==> src/rtl/gen_audio_pkg.sv <==
// gen_audio_pkg: shared audio constants and sample-format helpers for the
// FM output path (I2S framing and delta-sigma input conversion).
package gen_audio_pkg;

    localparam int SAMPLE_BITS = 16;
    localparam int SLOT_BITS   = 32;
    localparam int FRAME_BCK   = 64;

    // Philips I2S places the MSB one BCK after the LRCK transition.
    localparam int I2S_MSB_POS = 1;

    // Two's complement to offset binary: flip the sign bit so that
    // 16'h8000 (most negative) maps to 0 and 16'h7FFF maps to full scale.
    function automatic logic [SAMPLE_BITS-1:0] to_offset(input logic [SAMPLE_BITS-1:0] s);
        return {~s[SAMPLE_BITS-1], s[SAMPLE_BITS-2:0]};
    endfunction

endpackage

==> src/rtl/gen_dsm1.sv <==
// gen_dsm1: first-order delta-sigma modulator. The output is the carry out
// of a 16-bit phase accumulator, so the average duty equals din/65536.
module gen_dsm1
    import gen_audio_pkg::*;
(
    input  logic                   MCLK,
    input  logic                   RST,
    input  logic [SAMPLE_BITS-1:0] din,
    output logic                   dout
);

    logic [SAMPLE_BITS:0] acc;

    // Accumulate the offset-binary input; the carry bit is dropped back out
    // of the sum each cycle and doubles as the registered bitstream.
    always_ff @(posedge MCLK) begin
        if (RST) begin
            acc <= '0;
        end else begin
            acc <= {1'b0, acc[SAMPLE_BITS-1:0]} + {1'b0, din};
        end
    end

    assign dout = acc[SAMPLE_BITS];

endmodule

==> src/rtl/gen_i2s_out.sv <==
// gen_i2s_out: captures the stereo FM mix once per 64-BCK frame and
// serializes it as a Philips I2S stream (MSB first, one-BCK delay).
// Defining GEN_I2S_DSM_EN adds two first-order delta-sigma pin outputs;
// otherwise DS_OUT_L/R are held at 0.
module gen_i2s_out
    import gen_audio_pkg::*;
#(
    parameter int BCK_DIV = 4
) (
    input  logic        MCLK,
    input  logic        RST,
    input  logic [15:0] FM_IN_L,
    input  logic [15:0] FM_IN_R,
    input  logic        MUTE,
    output logic        SAMPLE_STB,
    output logic        I2S_BCK,
    output logic        I2S_LRCK,
    output logic        I2S_DATA,
    output logic        DS_OUT_L,
    output logic        DS_OUT_R
);

    localparam logic [7:0] DIV_LAST = 8'(BCK_DIV - 1);
    localparam logic [4:0] P_FIRST  = 5'(I2S_MSB_POS);
    localparam logic [4:0] P_LAST   = 5'(I2S_MSB_POS + SAMPLE_BITS - 1);

    logic [7:0]             div;
    logic                   bck;
    logic                   bck_fall;
    logic [5:0]             b;
    logic [5:0]             b_nxt;
    logic [SAMPLE_BITS-1:0] hold_l;
    logic [SAMPLE_BITS-1:0] hold_r;
    logic [SAMPLE_BITS-1:0] word;
    logic [4:0]             p_nxt;
    logic [4:0]             off;
    logic                   bit_nxt;
    logic                   lrck;
    logic                   data;
    logic                   stb;

    assign bck_fall = (div == DIV_LAST) && bck;
    assign b_nxt    = b + 6'd1;

    // BCK divider: toggle the bit clock every BCK_DIV MCLK cycles.
    always_ff @(posedge MCLK) begin
        if (RST) begin
            div <= '0;
            bck <= 1'b0;
        end else if (div == DIV_LAST) begin
            div <= '0;
            bck <= ~bck;
        end else begin
            div <= div + 8'd1;
        end
    end

    // Serial bit for the slot position the coming falling edge moves to,
    // so DATA and LRCK update in the same MCLK as the BCK falling edge.
    always_comb begin
        p_nxt   = b_nxt[4:0];
        word    = b_nxt[5] ? hold_r : hold_l;
        off     = p_nxt - P_FIRST;
        bit_nxt = 1'b0;
        if (p_nxt >= P_FIRST && p_nxt <= P_LAST) begin
            bit_nxt = word[4'(SAMPLE_BITS - 1) - off[3:0]];
        end
    end

    // Bit counter, serializer and frame-boundary capture, all on BCK falls.
    // Capture lands at b=0, where DATA is 0, so the new words are in place
    // before the left MSB goes out one BCK later.
    always_ff @(posedge MCLK) begin
        if (RST) begin
            b      <= '0;
            lrck   <= 1'b0;
            data   <= 1'b0;
            stb    <= 1'b0;
            hold_l <= '0;
            hold_r <= '0;
        end else begin
            stb <= 1'b0;
            if (bck_fall) begin
                b    <= b_nxt;
                lrck <= b_nxt[5];
                data <= bit_nxt;
                if (b_nxt == 6'd0) begin
                    hold_l <= MUTE ? '0 : FM_IN_L;
                    hold_r <= MUTE ? '0 : FM_IN_R;
                    stb    <= 1'b1;
                end
            end
        end
    end

    assign I2S_BCK    = bck;
    assign I2S_LRCK   = lrck;
    assign I2S_DATA   = data;
    assign SAMPLE_STB = stb;

`ifdef GEN_I2S_DSM_EN
    logic [SAMPLE_BITS-1:0] u_l;
    logic [SAMPLE_BITS-1:0] u_r;

    assign u_l = to_offset(hold_l);
    assign u_r = to_offset(hold_r);

    gen_dsm1 u_dsm_l (
        .MCLK (MCLK),
        .RST  (RST),
        .din  (u_l),
        .dout (DS_OUT_L)
    );

    gen_dsm1 u_dsm_r (
        .MCLK (MCLK),
        .RST  (RST),
        .din  (u_r),
        .dout (DS_OUT_R)
    );
`else
    assign DS_OUT_L = 1'b0;
    assign DS_OUT_R = 1'b0;
`endif

endmodule

==> config.mk <==
export PLATFORM = asap7
export DESIGN_NAME = gen_i2s_out
export DESIGN_NICKNAME = d
export VERILOG_FILES = /design/src/rtl/gen_audio_pkg.sv /design/src/rtl/gen_dsm1.sv /design/src/rtl/gen_i2s_out.sv
export SDC_FILE = /design/constraint.sdc
export NUM_CORES = 1
export LEC_CHECK = 0
export BUFFER_PORTS_ARGS = -buffer_cell BUFx2_ASAP7_75t_R
export CORE_MARGIN = 3
export CORE_UTILIZATION = 50
export CORNER = WC
export DETAILED_ROUTE_END_ITERATION = 12
export PLACE_DENSITY = 0.77
export SKIP_LAST_GASP = 1
export SYNTH_ARGS = -nofsm -noshare
export SYNTH_HDL_FRONTEND = slang
export SYNTH_SLANG_ARGS = --single-unit
==> constraint.sdc <==
# times in ps, capacitances in fF
create_clock -name MCLK -period 690 [get_ports MCLK]
set_input_delay 207 -clock MCLK [delete_from_list [all_inputs] [get_ports MCLK]]
set_output_delay 207 -clock MCLK [all_outputs]
set_load 2 [all_outputs]
==> qor.txt, run 1 <==
# fillers = 328
CTS sink count = 49
Iteration-0 DRC Markers = 52
Post-route ant nets = 0
Design area = 38.3 um2
Root Buffer = BUFx2
Crit. End Element = output port
Outcome = finished, final reports clean
Peak VDD IR = 1.73 mV
Max-cap viol count = 0
Core area = 63.8 um2
Ant diodes = 0
Final hold viol count = 0
Ys Warns = 1
Tightest Pin Transition = 177 ps
Yosys reg bits = 49
Cts hold-fix bufs = 0
Drt wl/cell = 1.79 um
# resized after CTS = 0
Slew margin rel. = 44.7%
RSZ-0062 raised after global routing = no
Synth Instances = 254
Slew Limit Fails = 0
Startpoint Class = flop
CP max stage delay = 135 ps
Share of cells above drive strength 1 = 29.7%
Synth Cell Area = 33.6 um2
IO Pins = 41
Vias per inst = 6.40
CP required = 483 ps
CP max FO = 10
Post-synthesis sequential area ratio = 42.5%
Count leader, synth = DFFHQNx1
Post-synth top flop = DFFHQNx1
Hold crit path type = reg2reg
Synth top area cells = DFFHQNx1, AO22x1, INVx1, AND3x1, OR3x1
Setup repair bufs after CTS = 0
Crit path max-delay family = buffers and inverters
Worst-skew pair later-pin latency = 88 ps
Largest net degree at the start of global routing = 33
Max Freq = 1.70 GHz
CP max-delay cell = DFFHQNx1
Top cells by count, synth = DFFHQNx1, INVx1, AO22x1
Final HPWL DP = 484 um
Synth async-reset ratio = 0%
Drt pass-1 iters = 4
DR vias = 2228
TritonCTS Buffers = 5
Crit path kind = reg2out
Fraction of the cycle the final worst path needs = 85.4%
DR DRC count = 0
# rows = 29
Routability cong. = 0.513
Post-layout util = 59.9%
Post-synth top area cell = DFFHQNx1
Number of global-route vias before repair = 2161
Post-synth top area share = 42.5%
Avg Cell Area, Syn = 0.132 um2
Nets = 324
Area growth from synthesis to layout = 13.9%
Placed Area = 37.1 um2
Final Setup Violations = 0
Die footprint = 202 um2
Global-route wire length before repair = 995 um
CP Cell Sequence = INVx1 > BUFx2
Worst path bufs/invs = 2
Grt ovf = 0
Fin Clk Skew = 10.9 ps
Die Wd = 14.2 um
WP data arrival = 382 ps
Setup TNS = 0 ps
Clk buf depth = 2
Leakage Power = 477 nW
Clk slew on worst S/H paths = 70 ps
Gr usage total = 3.83%
Initial Util = 52.6%
Pwr Density = 3080 mW/mm2
I/O Buffers = 38
Die Y = 14.2 um
Final wirelength = 624 um
Htree depth = 2
Final Critical Period = 589 ps
CTS tree = built
Synth unique cells = 27
worst min-delay path, cell delays in order (launching register included):
cell,delay [ps]
DFFHQNx1,82
INVx1,15
AO22x1,32
registers in the layout, summed over array words and instances, names as in the netlist:
register,count
I2S_BCK,1
div,8
hold_l,16
I2S_DATA,1
SAMPLE_STB,1
hold_r,16
b,6
final cells by class:
cell class	instances	area (um2)	area share, %
tie	2	0.0875	0.229
tap	58	1.69	4.42
inverter	43	1.88	4.91
clock buffer	7	1.01	2.63
multi-input combinational	144	16.0	41.8
clock inverter	1	0.117	0.305
timing repair buffer	44	3.21	8.38
sequential	49	14.3	37.3
logic make-up (layout without fill, tap and decap cells):
logic type | count (synthesis) | after routing | share of synthesized area, %
flip-flops | 49 | 49 | 42.5
AND/OR/NAND/NOR | 79 | 79 | 22.0
AO/OA/AOI/OAI | 57 | 57 | 21.7
other | 1 | 2 | 0.130
buffers and inverters | 60 | 95 | 9.76
XOR/XNOR | 8 | 8 | 3.86
placed cells by master, fill, tap and decap left out, types with 5 or more instances in the layout:
| cell | count |
|---|---|
| AND2x2 | 11 |
| AND3x1 | 17 |
| AO21x1 | 7 |
| AO22x1 | 32 |
| BUFx2 | 49 |
| DFFHQNx1 | 49 |
| INVx1 | 43 |
| NAND2x1 | 10 |
| NOR2x1 | 7 |
| OA211x2 | 6 |
| OAI21x1 | 5 |
| OR3x1 | 15 |
| OR4x1 | 5 |
path summary, 6_finish.rpt:
| check | from | to | slack [ps] | cells after the start |
|---|---|---|---|---|
| worst max-delay path | b[5] | I2S_LRCK | 101 | 2 |
| worst min-delay path | hold_r[8] | hold_r[8] | 96 | 2 |
| worst max register to register | div[5] | hold_r[2] | 128 | 8 |
| worst min register to register | hold_r[8] | hold_r[8] | 96 | 2 |
metal layers:
metal | GRT usage (%) | wire length [um] | share of wire (%)
M2 | 7.34 | 221 | 35
M3 | 6.89 | 279 | 45
M4 | 2.76 | 81 | 13
M5 | 1.94 | 41 | 6.6
M6 | 0 | 0 | 0
M7 | 0 | 0 | 0
stage by stage:
stage	hold WS, ps	cells	setup WS [ps]	total power, mW
after floorplan	95.3	255	199	0.0728
after global placement	97.6	340	157	0.0753
after detailed placement	98.3	340	149	0.0754
after CTS	96.6	348	99.8	0.118
after global routing	99.9	348	79.9	0.120
final	96.4	348	101	0.118
report_power, final:
part | internal (mW) | switching (mW)
Combinational | 0.00310 | 0.00220
Sequential | 0.0664 | 0.000496
Clock | 0.0230 | 0.0222
Power figures use the tool's default switching activity.
==> run 2, diff against run 1 <==
--- a/config.mk
+++ b/config.mk
@@ -10,6 +10,7 @@
 export CORE_UTILIZATION = 50
 export CORNER = WC
 export DETAILED_ROUTE_END_ITERATION = 12
+export GPL_TIMING_DRIVEN = 0
 export PLACE_DENSITY = 0.77
 export SKIP_LAST_GASP = 1
 export SYNTH_ARGS = -nofsm -noshare
==> run 2 against run 1 <==
Critical path depth grew 1. Worst setup slack improved by 13 ps. Utilization rose by 0.73 points. Sequential cell count unchanged. Critical path type unchanged. Routed wire length is 4.6% higher. Cell count increased by 3.2%. Hold slack improved by 0.79 ps. Critical endpoint unchanged. Design area is 1.2% higher. Largest power group unchanged.
==> qor.txt, run 2 (synthesis results as in run 1) <==
CTS sink count = 49 (unchanged)
CP Cell Sequence = BUFx2 > INVx1 > BUFx2
Routability cong. = 0.499 (-2.7%)
Leakage Power = 489 nW (+2.6%)
Placed Area = 38.1 um2 (+2.6%)
Clk slew on worst S/H paths = 65 ps (-5 ps)
Die footprint = 202 um2 (unchanged)
DR DRC count = 0 (unchanged)
Cts hold-fix bufs = 0 (unchanged)
CTS tree = built
# resized after CTS = 0 (unchanged)
Worst-skew pair later-pin latency = 87 ps (about the same)
Gr usage total = 4.06% (+0.23 points)
Setup TNS = 0 ps (unchanged)
I/O Buffers = 38 (unchanged)
Ant diodes = 0 (unchanged)
Pwr Density = 2650 mW/mm2 (-14%)
Critical Path Most Common Cell = BUFx2
Final HPWL DP = 528 um (+9.1%)
Root Buffer = BUFx2
Post-route ant nets = 0 (unchanged)
Vias per inst = 6.20 (-3.1%)
Slew Limit Fails = 0 (unchanged)
Startpoint Class = flop
Iteration-0 DRC Markers = 90 (+73%)
Final Critical Period = 576 ps (-13.4 ps)
Tightest Pin Transition = 137 ps (-39.7 ps)
Final hold viol count = 0 (unchanged)
Clk buf depth = 2 (unchanged)
Final Setup Violations = 0 (unchanged)
Design area = 38.7 um2 (+1.2%)
CP max-delay cell = DFFHQNx1
Slack of the critical path = 114 ps (+13.4 ps)
Worst path bufs/invs = 3 (+1)
Pre-CTS setup slack = 158 ps (+9.18 ps)
IO Pins = 41 (unchanged)
Crit. End Element = output port
TritonCTS Buffers = 5 (unchanged)
Number of global-route vias before repair = 2200 (+1.8%)
Htree depth = 2 (unchanged)
PnR Total Power = 103 uW (-13%)
CP required = 483 ps (about the same)
Die Wd = 14.2 um (unchanged)
Hold crit path type = reg2reg
Area growth from synthesis to layout = 15.3%
# rows = 29 (unchanged)
Grt ovf = 0 (unchanged)
CP max FO = 10 (unchanged)
Final wirelength = 653 um (+4.6%)
Slew margin rel. = 57.1% (+12 points)
Setup repair bufs after CTS = 0 (unchanged)
Die Y = 14.2 um (unchanged)
Crit path kind = reg2out
Fin Clk Skew = 11.9 ps (+1.06 ps)
CP max stage delay = 85 ps (-50 ps)
Core area = 63.8 um2 (unchanged)
# fillers = 355 (+8.2%)
Crit path max-delay family = buffers and inverters
WP data arrival = 369 ps (-13 ps)
Global-route wire length before repair = 1040 um (+4.6%)
Nets = 335 (+3.4%)
RSZ-0062 raised after global routing = no
Largest regs = hold_l: 16 flops, hold_r: 16 flops, div: 8 flops
Peak VDD IR = 0.735 mV (-57%)
Most frequent cells in the layout = BUFx2, DFFHQNx1, INVx1
Drt wl/cell = 1.82 um (+1.4%)
Max Freq = 1.74 GHz (+2.3%)
Max-cap viol count = 0 (unchanged)
Outcome = finished, final reports clean
Largest net degree at the start of global routing = 15 (-55%)
Initial Util = 52.6% (unchanged)
Fraction of the cycle the final worst path needs = 83.5% (-1.9 points)
DR vias = 2227 (-0.045%)
Drt pass-1 iters = 4 (unchanged)
Post-layout util = 60.7% (+0.73 points)
Commonest non-fill, non-tap cell in the layout = BUFx2
Share of cells above drive strength 1 = 32.2% (+2.6 points)
## run 2: routing by layer
metal | vias up | routed length (um) | track usage (%)
M7 | - | 0 | 0
M6 | 0 | 0 | 0
M5 | 0 | 57 | 2.46
M4 | 30 | 87 | 2.88
M3 | 110 | 269 | 6.89
M2 | 1138 | 239 | 7.96
M1 | 949 | - | -
## run 2: final timing paths
| path | startpoint | endpoint | slack [ps] | cells after the start |
|---|---|---|---|---|
| hold / removal | hold_l[1] | hold_l[1] | 97 | 2 |
| setup reg to reg | b[1] | hold_r[2] | 142 | 8 |
| setup / recovery | b[5] | I2S_LRCK | 114 | 3 |
| hold reg to reg | hold_l[1] | hold_l[1] | 97 | 2 |
## run 2: worst register-to-register path, stage by stage, from the launching register on
cell and delay (ps):
DFFHQNx1 95, BUFx6f 39, OR5x1 94, BUFx3 59, OR2x2 50, OR3x1 56, NOR2x1 35, BUFx2 57
AO22x1 39
## run 2: power by group
group / internal (mW) / switching, mW / leakage, nW / total (mW)
Clock: 0.00949 / 0.0202 / 8.60 / 0.0297
Combinational: 0.00345 / 0.00229 / 357 / 0.00610
Sequential: 0.0663 / 0.000510 / 123 / 0.0669
Total: 0.0792 / 0.0230 / 489 / 0.103
## run 2: stage by stage
step / cells / hold slack, ps
floorplan: 255 / 95.3
detailed placement: 351 / 98.3
global route: 359 / 100
global placement: 351 / 97.8
finish: 359 / 97.2
CTS: 359 / 97.7
## run 2: area by class of cell
cell class,count,area (um2),area share [%]
Tie cell,2,0.0875,0.226
Timing Repair Buffer,38,2.77,7.15
Sequential cell,49,14.3,36.9
Tap cell,58,1.69,4.37
Buffer,17,1.40,3.61
Clock inverter,1,0.0729,0.188
Multi-Input combinational cell,144,16.0,41.3
Inverter,43,1.88,4.86
Clock buffer,7,0.554,1.43
==> run 3, diff against run 2 <==
--- a/config.mk
+++ b/config.mk
@@ -11,7 +11,7 @@
 export CORNER = WC
 export DETAILED_ROUTE_END_ITERATION = 12
 export GPL_TIMING_DRIVEN = 0
-export PLACE_DENSITY = 0.77
+export PLACE_DENSITY = 0.8
 export SKIP_LAST_GASP = 1
 export SYNTH_ARGS = -nofsm -noshare
 export SYNTH_HDL_FRONTEND = slang
==> constraint.sdc (replaced) <==
# times in ps, capacitances in fF
create_clock -name MCLK -period 465 [get_ports MCLK]
set_input_delay 139.5 -clock MCLK [delete_from_list [all_inputs] [get_ports MCLK]]
set_output_delay 139.5 -clock MCLK [all_outputs]
set_load 2 [all_outputs]
==> run 3 against run 2 <==
The flow now finishes with violations (negative setup slack). Clock power increased by 58%. Design area increased by 8.0%. Die area unchanged. Routed wire length increased by 8.9%. Sequential share of layout area decreased by 2.7 points. Critical path depth increased by 5. Sequential power increased by 48%. Largest cell class unchanged.
==> qor.txt, run 3 (synthesis results as in run 1) <==
Share of cells above drive strength 1 = 46.2% (+14 points)
Crit. End Element = flop
Global-route wire length before repair = 1070 um (+2.5%)
Worst-skew pair later-pin latency = 87 ps (about the same)
M2 WL = 246 um (+2.9%)
Drt pass-1 iters = 4 (unchanged)
Die Y = 14.2 um (unchanged)
Peak VDD IR = 1.14 mV (+56%)
Gr usage total = 4.20% (+0.13 points)
PnR Total Power = 156 uW (+52%)
Max-cap viol count = 0 (unchanged)
Final wirelength = 711 um (+8.9%)
Slew margin rel. = 76.7% (+20 points)
CP required = 552 ps (+69 ps)
Leakage Power = 600 nW (+23%)
CTS tree = built
Number of global-route vias before repair = 2270 (+3.2%)
Clk slew on worst S/H paths = 69 ps (+4 ps)
Nets = 362 (+8.1%)
Most frequent cells in the layout = BUFx2, DFFHQNx1, INVx1
CP max stage delay = 104 ps (+19 ps)
Initial Util = 52.6% (unchanged)
RSZ-0062 raised after global routing = yes
Die Wd = 14.2 um (unchanged)
Final hold viol count = 0 (unchanged)
Critical Path Most Common Cell = OA211x2
Vias per inst = 6.34 (+2.1%)
Die footprint = 202 um2 (unchanged)
CP max FO = 4 (-6)
Grt ovf = 0 (unchanged)
Htree depth = 2 (unchanged)
Failing checks = negative setup slack
WP data arrival = 579 ps (+209 ps)
DR vias = 2439 (+9.5%)
CP max-delay cell = DFFHQNx1
Fraction of the cycle the final worst path needs = 106%
Final HPWL DP = 528 um (unchanged)
Routed length on M4 = 93 um (+6.9%)
Slack of the critical path = -26.2 ps (-140 ps)
Commonest non-fill, non-tap cell in the layout = BUFx2
Ant diodes = 0 (unchanged)
Setup TNS = -419 ps (-419 ps)
Tightest Pin Transition = 74.6 ps (-62.5 ps)
IO Pins = 41 (unchanged)
Max Freq = 2.04 GHz
Largest regs = hold_l: 16 flops, hold_r: 16 flops, div: 8 flops
Slew Limit Fails = 0 (unchanged)
CTS sink count = 49 (unchanged)
Drt wl/cell = 1.85 um (+1.5%)
Largest net degree at the start of global routing = 15 (unchanged)
I/O Buffers = 38 (unchanged)
Core area = 63.8 um2 (unchanged)
Outcome = complete, but fails checks
Area growth from synthesis to layout = 24.5%
Routability cong. = 0.499 (-0.10%)
Crit path kind = reg2reg
DR DRC count = 0 (unchanged)
WL M3 = 310 um (+15%)
Final Setup Violations = 31 (+31)
Final Critical Period = 491 ps
Fin Clk Skew = 9.80 ps (-2.14 ps)
# rows = 29 (unchanged)
Root Buffer = BUFx2
Clk buf depth = 2 (unchanged)
Iteration-0 DRC Markers = 39 (-57%)
Top Metal Used = M5
Post-route ant nets = 0 (unchanged)
Startpoint Class = flop
Hold crit path type = in2reg
CP Cell Sequence = OR5x1 > XNOR2x1 > BUFx3 > NAND2x1 > OA211x2 > OA221x2 > OA211x2 > AO211x2
Pwr Density = 3730 mW/mm2 (+41%)
TritonCTS Buffers = 5 (unchanged)
-- run 3: changes by cell type in the layout (fill, tap and decap cells not counted), moves of 2 or more --
cell and change:
BUFx6f +6, BUFx2 +18, BUFx3 +2, AO22x1 -24, AO22x2 +24
-- run 3: stage by stage --
stage	util (%)	setup WS (ps)	instance area (um2)	hold WS, ps	instances
after global routing	65.5	-33.8	41.8	62.7	385
after floorplan	-	-25.6	33.7	95.3	255
after global placement	59.7	-64.3	38.1	97.8	351
after detailed placement	59.7	-66.0	38.1	97.8	351
after CTS	64.0	-36.5	40.9	71.4	377
final	65.5	-26.2	41.8	70.0	385
-- run 3: worst max-delay path: cells and delay by family (launching register included) --
family          cells  cell delay, ps
flops               1             104
buf+inv             1              41
compound gates      4             194
simple gates        2             107
xor+xnor            1              46
-- run 3: cell type report --
class                      count  area [um2]
tap                           58        1.69
buffer                        16        1.55
clock buffer                   6       0.569
sequential                    49        14.3
multi-input combinational    144        16.6
tie                            2      0.0875
timing repair buffer          66        5.06
fill                         335        22.0
inverter                      43        1.91
clock inverter                 1      0.0729
-- run 3: power by group --
part	leakage [nW]	switching, mW	total, mW	internal, mW
clock network	10.0	0.0302	0.0468	0.0165
registers	123	0.000528	0.0990	0.0984
logic	466	0.00424	0.0103	0.00559
-- run 3: repair_timing --
| action | in CTS | in global routing |
|---|---|---|
| resized for setup | 23 | 24 |
| pin swaps | 7 | 8 |
| setup buffers | 16 | 8 |
| endpoints found under the setup margin | 36 | 33 |
| hold buffers | 0 | 0 |
| cloned | 3 | 1 |
-- run 3: final timing paths --
path                            startpoint        end  slack [ps]  depth (start not counted)
worst max register to register        b[3]   I2S_DATA         -26                          8
worst min register to register   hold_l[1]  hold_l[1]          98                          2
worst min-delay path            FM_IN_R[8]  hold_r[8]          70                          2
worst max-delay path                  b[3]   I2S_DATA         -26                          8
-- run 3: layer usage --
layer	up-vias	track usage [%]
M1	1003	-
M2	1271	7.82
M3	130	7.58
M4	35	3.04
M5	0	2.32
M6	0	0
M7	-	0
